==> config.mk <==
export PLATFORM = ihp-sg13g2
export DESIGN_NAME = spi_sclk_gen
export DESIGN_NICKNAME = d
export VERILOG_FILES = /design/src/rtl/spi_pkg.sv /design/src/rtl/spi_half_period_cnt.sv /design/src/rtl/spi_sclk_gen.sv
export SDC_FILE = /design/constraint.sdc
export NUM_CORES = 1
export LEC_CHECK = 0
export ABC_AREA = 1
export BUFFER_PORTS_ARGS = -buffer_cell sg13g2_buf_1
export CORE_AREA = 20 20 119 122
export CTS_CLUSTER_SIZE = 5
export DETAILED_ROUTE_END_ITERATION = 10
export DIE_AREA = 0 0 139 142
export GPL_TIMING_DRIVEN = 0
export PLACE_DENSITY_LB_ADDON = 0.15
export SLEW_MARGIN = 5
export SYNTH_ARGS = -nofsm -noshare
export SYNTH_HDL_FRONTEND = slang
export SYNTH_SLANG_ARGS = --single-unit
==> constraint.sdc <==
create_clock -name clk -period 1.5 [get_ports clk]
set_input_delay 0.3 -clock clk [delete_from_list [all_inputs] [get_ports clk]]
set_output_delay 0.3 -clock clk [all_outputs]
set_load 0.01 [all_outputs]
==> src/rtl/spi_pkg.sv <==
// spi_pkg: shared FSM state type, default transfer length and counter width helpers for spi_sclk_gen.
package spi_pkg;
  typedef enum logic {IDLE, RUN} state_t;
  localparam int SPI_MAXLEN_DEF = 16;
  function automatic int pulse_w(input int maxlen);
    return $clog2(maxlen) + 1;
  endfunction
  function automatic int edge_w(input int maxlen);
    return pulse_w(maxlen) + 1;
  endfunction
endpackage

==> src/rtl/spi_half_period_cnt.sv <==
// spi_half_period_cnt: counts 0..div and pulses tick on the wrap cycle.
module spi_half_period_cnt #(
  parameter int DIV_W = 16
) (
  input  logic             clk,
  input  logic             rst,
  input  logic             clr,
  input  logic             en,
  input  logic [DIV_W-1:0] div,
  output logic             tick
);
  logic [DIV_W-1:0] cnt;
  assign tick = en && cnt == div;
  always_ff @(posedge clk)
    if (rst || clr) cnt <= '0;
    else if (en) cnt <= tick ? '0 : cnt + 1'b1;
endmodule

==> src/rtl/spi_sclk_gen.sv <==
// spi_sclk_gen: SPI SCLK generator with mode-aware sample/shift strobes.
// Define SPI_SCLK_GEN_ABORT_EN to add an abort input that ends a running transfer early.
module spi_sclk_gen
  import spi_pkg::*;
#(
  parameter int SPI_MAXLEN = SPI_MAXLEN_DEF,
  parameter int DIV_W      = 16
) (
  input  logic                          clk,
  input  logic                          rst,
  input  logic [DIV_W-1:0]              div,
  input  logic [$clog2(SPI_MAXLEN):0]   n_pulses,
  input  logic                          cpol,
  input  logic                          cpha,
  input  logic                          start,
`ifdef SPI_SCLK_GEN_ABORT_EN
  input  logic                          abort,
`endif
  output logic                          busy,
  output logic                          done,
  output logic                          sclk,
  output logic                          sample_stb,
  output logic                          shift_stb
);
  localparam int PW = pulse_w(SPI_MAXLEN);
  localparam int EW = edge_w(SPI_MAXLEN);
  state_t state, nxt;
  logic [DIV_W-1:0] div_q;
  logic [PW-1:0] n_q;
  logic cpol_q, cpha_q;
  logic [EW-1:0] ecnt, k;
  logic tick, accept, last, lead, abort_run;
  assign accept = state == IDLE && start && n_pulses != '0;
`ifdef SPI_SCLK_GEN_ABORT_EN
  assign abort_run = state == RUN && abort;
`else
  assign abort_run = 1'b0;
`endif
  assign k = ecnt + EW'(1);
  assign last = k == {n_q, 1'b0};
  assign lead = k[0];
  assign busy = state == RUN;
  spi_half_period_cnt #(.DIV_W(DIV_W)) u_hp (
    .clk (clk),
    .rst (rst),
    .clr (accept),
    .en  (busy && !abort_run),
    .div (div_q),
    .tick(tick)
  );
  always_comb
    nxt = accept ? RUN : (busy && (abort_run || (tick && last))) ? IDLE : state;
  always_ff @(posedge clk)
    if (rst) state <= IDLE;
    else state <= nxt;
  // Odd toggles (k[0]=1) are leading edges; the final trailing shift is dropped in mode cpha=0.
  always_ff @(posedge clk)
    if (rst) begin
      sclk       <= 1'b0;
      done       <= 1'b0;
      sample_stb <= 1'b0;
      shift_stb  <= 1'b0;
      ecnt       <= '0;
      div_q      <= '0;
      n_q        <= '0;
      cpol_q     <= 1'b0;
      cpha_q     <= 1'b0;
    end else begin
      done       <= (state == IDLE && start && n_pulses == '0) || abort_run || (busy && tick && last);
      sample_stb <= 1'b0;
      shift_stb  <= 1'b0;
      if (state == IDLE) begin
        sclk <= cpol;
        ecnt <= '0;
        if (accept) begin
          div_q  <= div;
          n_q    <= n_pulses;
          cpol_q <= cpol;
          cpha_q <= cpha;
        end
      end else if (abort_run) begin
        sclk <= cpol_q;
      end else if (tick) begin
        sclk       <= ~sclk;
        ecnt       <= k;
        sample_stb <= lead ? !cpha_q : cpha_q;
        shift_stb  <= lead ? cpha_q : !cpha_q && !last;
      end
    end
endmodule

==> flow_summary.toml, run 1 <==
[sta]
worstMarginPinSlew_ps = 221.3
drv_fanout = 0
rsz0062_at_grt = "yes"
fin_tns_setup_ps = 0
hold_viol_final = 0
fmax_mhz = 670.4
period_share_pct = 99.44
finalSetupViolCount = 0
min_period_ps = 1492
relSlewSlack_pct = 91.17
final_max_slew_viol_count = 0
skew_ps = 4.432

[placed_design]
dp.cells = 412
hpwl_mm = 7.215
place.gp.congestion = 0.4931
portBuffers = 30

[clocking]
cts_tree = "built"
clkTransAtPathRegs_ps = 50
cts_buffers = 9
clkSinkCount = 49
clockBufferDepth = 2
root_buffer = "buf_4"
clkLatencyLatePin_ps = 230
ctsHoldBuffers = 0
cts_max_level = 3

[synthesis]
synth_top_area_cell = "dfrbpq_1"
ys_types = 28
yosysSeqAreaShare_pct = 50.00
synth_comb_area_leader = "simple AND/OR/NAND/NOR gates"
synth-simple-area-share_pct = 24.19
synth_top_cell_area_share_pct = 50.00
ys.flop_type = "dfrbpq_1"
yosys-top-cells-count = "nand2_1, dfrbpq_1, inv_1"
synth-seq-cells = 49
synth_xor_area_share_pct = 5.745
yosys-top-cells-area = "dfrbpq_1, nand2_1, inv_1"
synthMuxAreaShare_pct = 0
synthCells = 324
synth_most_common_cell = "nand2_1"
syn_area_um2 = 4801
yosys_warnings = 1
avgSynthCellArea_um2 = 14.82
synth-compound-area-share_pct = 11.79

[pwr]
powerDensity_nw_per_um2 = 453.2
peakVddDrop_mv = 4.753
leakage_nw = 260.7

[flow_run]
max_cap_viol_count = 0

[floorplan]
die_w_um = 139
die_y_um = 142
die-area_um2 = 19740
start_util_pct = 49.64
row_count = 26
pin_count = 31
n_tap_cell = 0
core_area_um2 = 9671

[min_path]
hold_path.class = "primary input to flip-flop"

[grt]
grt_overflow = 0
antenna_found_initial = 0
grt_pass1_wl_mm = 14.20
grt_usage_pct = 6.503
grt_pass1_vias = 2362
grt_start_max_net_pins = 9

[drt]
drcViolationCount = 0
firstDrtPassIters = 4
num_vias = 2412
drt_iter0_drc = 134
viasPerCell = 5.396
drt_wl_total_mm = 9.318
routedWlPerCell_um = 20.85
drt.antenna.violating_nets = 0

[finish]
fin_nets = 468
n_antenna_cell = 0
syn2layout_area_growth_pct = 20.67
utilization_pct = 59.91
layout-drive-gt1-share_pct = 9.172
finalNonFillerCells = 447

[worst_setup_path]
crit_type = "flip-flop to flip-flop"
startpoint_type = "flip-flop"
worst-path-max-fanout = 4
crit_arrival_ps = 1600
crit_required_ps = 1600
reg2reg_slack_ps = 8
critPathCaptureType = "flip-flop"

[run_status]
status = "completed"
==> flip-flops by register name, indices dropped and copies added, names as in the netlist <==
register,cells
busy,1
cpha_q,1
div_q,16
done,1
ecnt,6
n_q,5
sample_stb,1
sclk,1
shift_stb,1
u_hp.cnt,16
==> what timing repair did <==
item	in CTS	in global routing
setup buffers	5	15
setup endpoints to repair	21	27
resized for setup	3	12
pin swaps	4	11
==> cell type report <==
class                           instances  area, um^2
Sequential cell                        49        2406
Clock buffer                            9       130.6
Clock inverter                          7       38.10
Multi-Input combinational cell        213        2025
Buffer                                  8       90.72
Fill cell                             545        3877
Tie cell                               49       355.6
Timing Repair Buffer                   59       446.3
Inverter                               53       301.2
==> logic make-up after synthesis <==
| kind of cell | Yosys count |
|---|---|
| and+or+nand+nor | 138 |
| AOI/OAI and AO/OA | 56 |
| xor gates and xnor gates | 19 |
| other | 1 |
| DFF | 49 |
| buffers and inverters | 61 |
==> stage by stage <==
stage	setup slack, ps	hold WS (ps)	total power [mW]	instance area, um^2
floorplan	174.8	284.1	2.020	5149
global placement	-92.17	300.1	2.089	5367
detailed placement	-186.2	299.2	2.105	5440
CTS	-15.62	205.8	2.632	5654
global route	-130.8	192.7	2.722	5793
finish	8.429	221.7	2.625	5793
==> cell usage in the layout, fill, tap and decap left out <==
cell	instances
nor4_1	3
inv_1	55
nor2_2	2
nand3_1	19
tiehi	49
xnor2_1	16
nor2_1	24
buf_1	56
a22oi_1	6
xor2_1	3
nand2b_1	3
nor3_2	5
and2_1	1
dfrbpq_2	3
a21o_1	1
nand2_2	5
a221oi_1	8
nor3_1	9
inv_2	4
nor2b_2	1
o21ai_1	29
dfrbpq_1	46
a21oi_1	12
buf_8	1
buf_2	7
nand4_1	8
nor2b_1	4
buf_4	12
nand2_1	54
inv_4	1
==> critical path, cell delays in order (launching register included) <==
cell      delay, ps
dfrbpq_1        200
buf_8            80
nand2_2          50
nor3_2          100
nand4_1         100
buf_2           110
nor3_2          150
nand3_1         150
nor3_2          160
nand2_2          80
nand2_2          40
nand3_1          60
a21oi_1          80
==> per-layer routing <==
metal	up-vias	track usage (%)	wire, um
Metal1	1291	-	-
Metal2	1058	15.60	4464
Metal3	59	11.01	4449
Metal4	4	0	322
Metal5	-	0	82
==> final timing paths <==
path,startpoint,end,cells past startpoint
max,u_hp.cnt[0],u_hp.cnt[14],12
min,div[8],div_q[8],3
max reg2reg,u_hp.cnt[0],u_hp.cnt[14],12
min reg2reg,n_q[0],n_q[0],2
==> power by group <==
group / internal [mW] / switching, mW
Combinational: 0.0944 / 0.153
Sequential: 1.83 / 0.0238
Clock: 0.235 / 0.293
Note: power is estimated with default switching activity, not from simulation.
==> run 2: changes to the inputs <==
- PLACE_DENSITY: not set -> 0.71
- PLACE_DENSITY_LB_ADDON: 0.15 -> not set
==> run 2 against run 1 <==
Net effect: the run now ends with negative setup slack unresolved; cell area about the same; die area unchanged; critical path depth down 1; clock-buffer cell count unchanged; sequential share of layout area about the same; first-iteration DRC count down 22%; critical path type unchanged; highest routed layer is now Metal4.
==> flow_summary.toml, run 2 (same netlist as run 1, synthesis figures left out) <==
[run_status]
status = "complete, but fails checks"
violations = "negative setup slack"

[floorplan]
die-area_um2 = 19740
pin_count = 31
row_count = 26
start_util_pct = 49.64
die_y_um = 142
core_area_um2 = 9671
die_w_um = 139
n_tap_cell = 0

[sta]
relSlewSlack_pct = 91.93
worstMarginPinSlew_ps = 202.2
setup_ws_ps = -12.74
fin_tns_setup_ps = -15.57
period_share_pct = 100.8
min_period_ps = 1513
hold_viol_final = 0
drv_fanout = 0
rsz0062_at_grt = "yes"
finalSetupViolCount = 2
fmax_mhz = 661.1
skew_ps = 4.380
final_max_slew_viol_count = 0

[finish]
n_antenna_cell = 0
largestRegisters = "div_q x16, u_hp.cnt x16, ecnt x6"
syn2layout_area_growth_pct = 20.63
seqCellArea_um2 = 2408
finish.instance_area_um2 = 5792
layout-drive-gt1-share_pct = 9.172
multi_input_area_um2 = 2018
fin_nets = 468
mostFrequentLayoutCells = "inv_1, nand2_1, buf_1"
fill_cells = 530

[grt]
grt_pass1_wl_mm = 14.03
use_metal3_pct = 10.14
use_metal2_pct = 16.01
grt_usage_pct = 6.338
grt_overflow = 0
antenna_found_initial = 0
grt-busiest-layer = "Metal2"
use_metal4_pct = 0
grt_pass1_vias = 2337
grt_start_max_net_pins = 9

[clocking]
cts_max_level = 3
clkLatencyLatePin_ps = 230
clkSinkCount = 49
root_buffer = "buf_4"
clkTransAtPathRegs_ps = 50
cts_buffers = 9
clockBufferDepth = 2
cts_tree = "built"

[worst_setup_path]
rr_worst_depth = 11
worst-path-max-fanout = 6
crit_required_ps = 1610
crit_arrival_ps = 1620
critPathCaptureType = "flip-flop"
startpoint_type = "flip-flop"
crit_type = "flip-flop to flip-flop"

[pwr]
powerDensity_nw_per_um2 = 454.6
leakage_nw = 263.7
peakVddDrop_mv = 4.451

[drt]
drt_iter0_drc = 105
metal3WireLength_mm = 3.958
num_vias = 2381
drcViolationCount = 0
firstDrtPassIters = 4
wirelength_metal2_mm = 4.820
drt_wl_total_mm = 9.070
viasPerCell = 5.327
routedWlPerCell_um = 20.29
drt.antenna.violating_nets = 0
wl_metal4_um = 291

[flow_run]
max_cap_viol_count = 0

[min_path]
min_path_cells = 3
hold_path.class = "primary input to flip-flop"

[placed_design]
portBuffers = 30
post-place-ws_ps = -295.2
place.gp.congestion = 0.5011
place_area_um2 = 5440
hpwl_mm = 7.027
-- run 2: through the flow --
step | hold WS, ps | utilization [%] | power [mW] | instances
2_1_floorplan | 284.1 | - | 2.020 | 372
3_3_place_gp | 296.5 | 55.50 | 2.087 | 402
3_5_place_dp | 304.5 | 56.25 | 2.102 | 412
4_1_cts | 207.4 | 58.59 | 2.639 | 434
5_1_grt | 199.7 | 59.89 | 2.722 | 447
6_report | 217.2 | 59.89 | 2.633 | 447
-- run 2: path summary, 6_finish.rpt --
check                            startpoint           end  slack [ps]
worst min-delay path                   cpha        cpha_q         220
worst max-delay path            u_hp.cnt[0]  u_hp.cnt[14]         -10
worst max register to register  u_hp.cnt[0]  u_hp.cnt[14]         -10
worst min register to register     div_q[7]      div_q[7]         320
-- run 2: layout make-up --
class,count,share of cell area (%)
Clock inverter,7,0.6579
Buffer,7,1.159
Tie cell,49,6.140
Multi-Input combinational cell,213,34.84
Inverter,53,5.200
Timing Repair Buffer,60,8.177
Sequential cell,49,41.57
Clock buffer,9,2.256
-- run 2: report_power, final --
group | total [mW] | switching, mW | internal [mW]
clock | 0.542 | 0.306 | 0.236
sequential | 1.85 | 0.0245 | 1.83
combinational | 0.240 | 0.149 | 0.0913
-- run 2: metal layers --
layer,up-vias,part of all wire [%]
Metal5,-,0
Metal4,0,3.2
Metal3,62,44
Metal2,1024,53
Metal1,1295,-
-- run 2: critical path: stages, from the launching register on --
cell and delay [ps]:
dfrbpq_2 230, nand2_2 70, nor3_2 150, nand4_1 110, buf_2 110, nor3_2 140
nand3_1 150, nor3_2 170, nand2_2 80, nand2_2 40, nand3_1 70, a21oi_1 80
-- run 2: repair_timing --
item | in CTS | in global routing
endpoints found under the setup margin | 23 | 27
resized for setup | 6 | 13
pin swaps | 3 | 9
setup buffers | 6 | 14
hold buffers | 0 | 0
==> run 3: changes to the inputs <==
- PLACE_DENSITY: 0.71 -> 0.82
==> run 3 against run 2 <==
Net effect: largest cell class unchanged; sequential power hardly changed; non-clock buffer count fell by 4; worst setup slack better by 47 ps; the flow now finishes without violations; power is 0.38% lower; global-route usage is 0.35 points higher; register-to-register slack gained 50 ps; clock-buffer cell count did not move.
==> flow_summary.toml, run 3 (same netlist as run 1, synthesis figures left out) <==
[drt]
drt_wl_total_mm = 9.446
viasPerCell = 5.510
drt.antenna.violating_nets = 0
routedWlPerCell_um = 21.32
drcViolationCount = 0
num_vias = 2441
firstDrtPassIters = 4
drt_iter0_drc = 198

[placed_design]
place.gp.congestion = 0.5084
place_area_um2 = 5440
portBuffers = 30
dp.cells = 412
hpwl_mm = 7.247

[min_path]
worstHoldEndpoint = "div_q[13]"
min_path_cells = 3
min_from = "div[13]"
hold_path.class = "primary input to flip-flop"

[floorplan]
start_util_pct = 49.64
row_count = 26
die_w_um = 139
n_tap_cell = 0
pin_count = 31
core_area_um2 = 9671
die-area_um2 = 19740
die_y_um = 142

[worst_setup_path]
crit_type = "flip-flop to flip-flop"
worst-path-max-fanout = 3
crit_required_ps = 1610
reg2reg_from = "u_hp.cnt[2]"
crit_buf_inv = 2
rr_worst_depth = 11
path_cells = "inv_2 -> nor3_2 -> nand4_1 -> buf_2 -> nor3_2 -> nand3_1 -> nor3_2 -> nand2_2 -> nand2_2 -> nand3_1 -> a21oi_1"
slowest_stage = "dfrbpq_2"
cpMostUsedCell = "nor3_2"
reg2reg_slack_ps = 30
slowest_delay_ps = 200
rr_endpoint = "u_hp.cnt[14]"
crit_family = "simple AND/OR/NAND/NOR gates"
startpoint_type = "flip-flop"
crit_arrival_ps = 1580
critPathCaptureType = "flip-flop"

[finish]
seqCellArea_um2 = 2408
largestRegisters = "div_q x16, u_hp.cnt x16, ecnt x6"
finalNonFillerCells = 443
multi_input_area_um2 = 2032
n_antenna_cell = 0
fin_nets = 464
final_common_cell = "nand2_1"
fill_cells = 530
layout-drive-gt1-share_pct = 9.255
syn2layout_area_growth_pct = 19.95
finish.instance_area_um2 = 5759
mostFrequentLayoutCells = "nand2_1, inv_1, buf_1"

[clocking]
clockBufferDepth = 2
cts_max_level = 3
clkTransAtPathRegs_ps = 60
root_buffer = "buf_4"
cts_buffers = 9
ctsHoldBuffers = 0
cts_tree = "built"
clkSinkCount = 49
clkLatencyLatePin_ps = 240

[run_status]
status = "completed"

[sta]
worstMarginPinSlew_ps = 204.3
final_max_slew_viol_count = 0
fmax_mhz = 682.3
relSlewSlack_pct = 91.85
rsz0062_at_grt = "yes"
drv_fanout = 0
hold_viol_final = 0
period_share_pct = 97.71
skew_ps = 13.61
finalSetupViolCount = 0
min_period_ps = 1466

[pwr]
leakage_nw = 263.6
powerDensity_nw_per_um2 = 455.4
peakVddDrop_mv = 3.972

[flow_run]
max_cap_viol_count = 0

[grt]
antenna_found_initial = 0
grt_usage_pct = 6.688
grt_pass1_vias = 2354
grt_pass1_wl_mm = 14.60
grt_overflow = 0
grt_start_max_net_pins = 9
==> run 3: final cells by class <==
cell class	count	area share, %
flip-flops and latches	49	41.81
multi-input cells	213	35.29
repair buffers	56	7.372
tie cells	49	6.175
inverters	53	5.261
clock buffers	9	2.268
plain buffers	7	1.166
clock inverters	7	0.6616
==> run 3: how the worst max path moves through the flow <==
stage / start / endpoint / cells past startpoint
2_1_floorplan: u_hp.cnt[0] / u_hp.cnt[15] / 11
3_3_place_gp: u_hp.cnt[0] / u_hp.cnt[14] / 11
3_5_place_dp: start / div_q[14] / 11
4_1_cts: u_hp.cnt[0] / u_hp.cnt[14] / 11
5_1_grt: u_hp.cnt[2] / u_hp.cnt[14] / 11
6_report: u_hp.cnt[2] / u_hp.cnt[14] / 11
==> run 3: power breakdown <==
| group | internal (mW) | total, mW | switching (mW) |
|---|---|---|---|
| Combinational | 0.0856 | 0.237 | 0.152 |
| Clock | 0.235 | 0.535 | 0.300 |
| Sequential | 1.83 | 1.85 | 0.0237 |
| Total | 2.15 | 2.62 | 0.475 |
==> run 3: routing by layer <==
layer	GRT usage [%]	up-vias	share of wire, %	wire length [um]
Metal3	10.30	127	43	4075
Metal1	-	1280	-	-
Metal5	0	-	0.39	37
Metal4	0.2180	3	8.0	757
Metal2	17.22	1031	48	4576
==> run 3: worst reg2reg max path, stage delays in order, from the launching register on <==
cell	delay, ps
dfrbpq_2	200
inv_2	40
nor3_2	120
nand4_1	110
buf_2	110
nor3_2	130
nand3_1	160
nor3_2	180
nand2_2	80
nand2_2	40
nand3_1	80
a21oi_1	90
==> run 3: what timing repair did <==
item | 4_1_cts | 5_1_grt
setup buffers | 8 | 8
pin swaps | 7 | 9
resized for setup | 5 | 11
setup endpoints to repair | 19 | 25
==> run 3: through the flow <==
stage / TNS [ps] / total power [mW] / setup WS, ps / util (%) / hold WS [ps]
after global placement: -48.57 / 2.084 / -26.99 / 55.50 / 295.5
final: 0 / 2.623 / 34.35 / 59.55 / 213.6
after detailed placement: -1460 / 2.104 / -155.8 / 56.25 / 310.7
after CTS: -127.8 / 2.634 / -54.75 / 58.71 / 204.2
after global routing: -96.18 / 2.716 / -56.65 / 59.55 / 192.0
after floorplan: 0 / 2.020 / 174.8 / - / 284.1
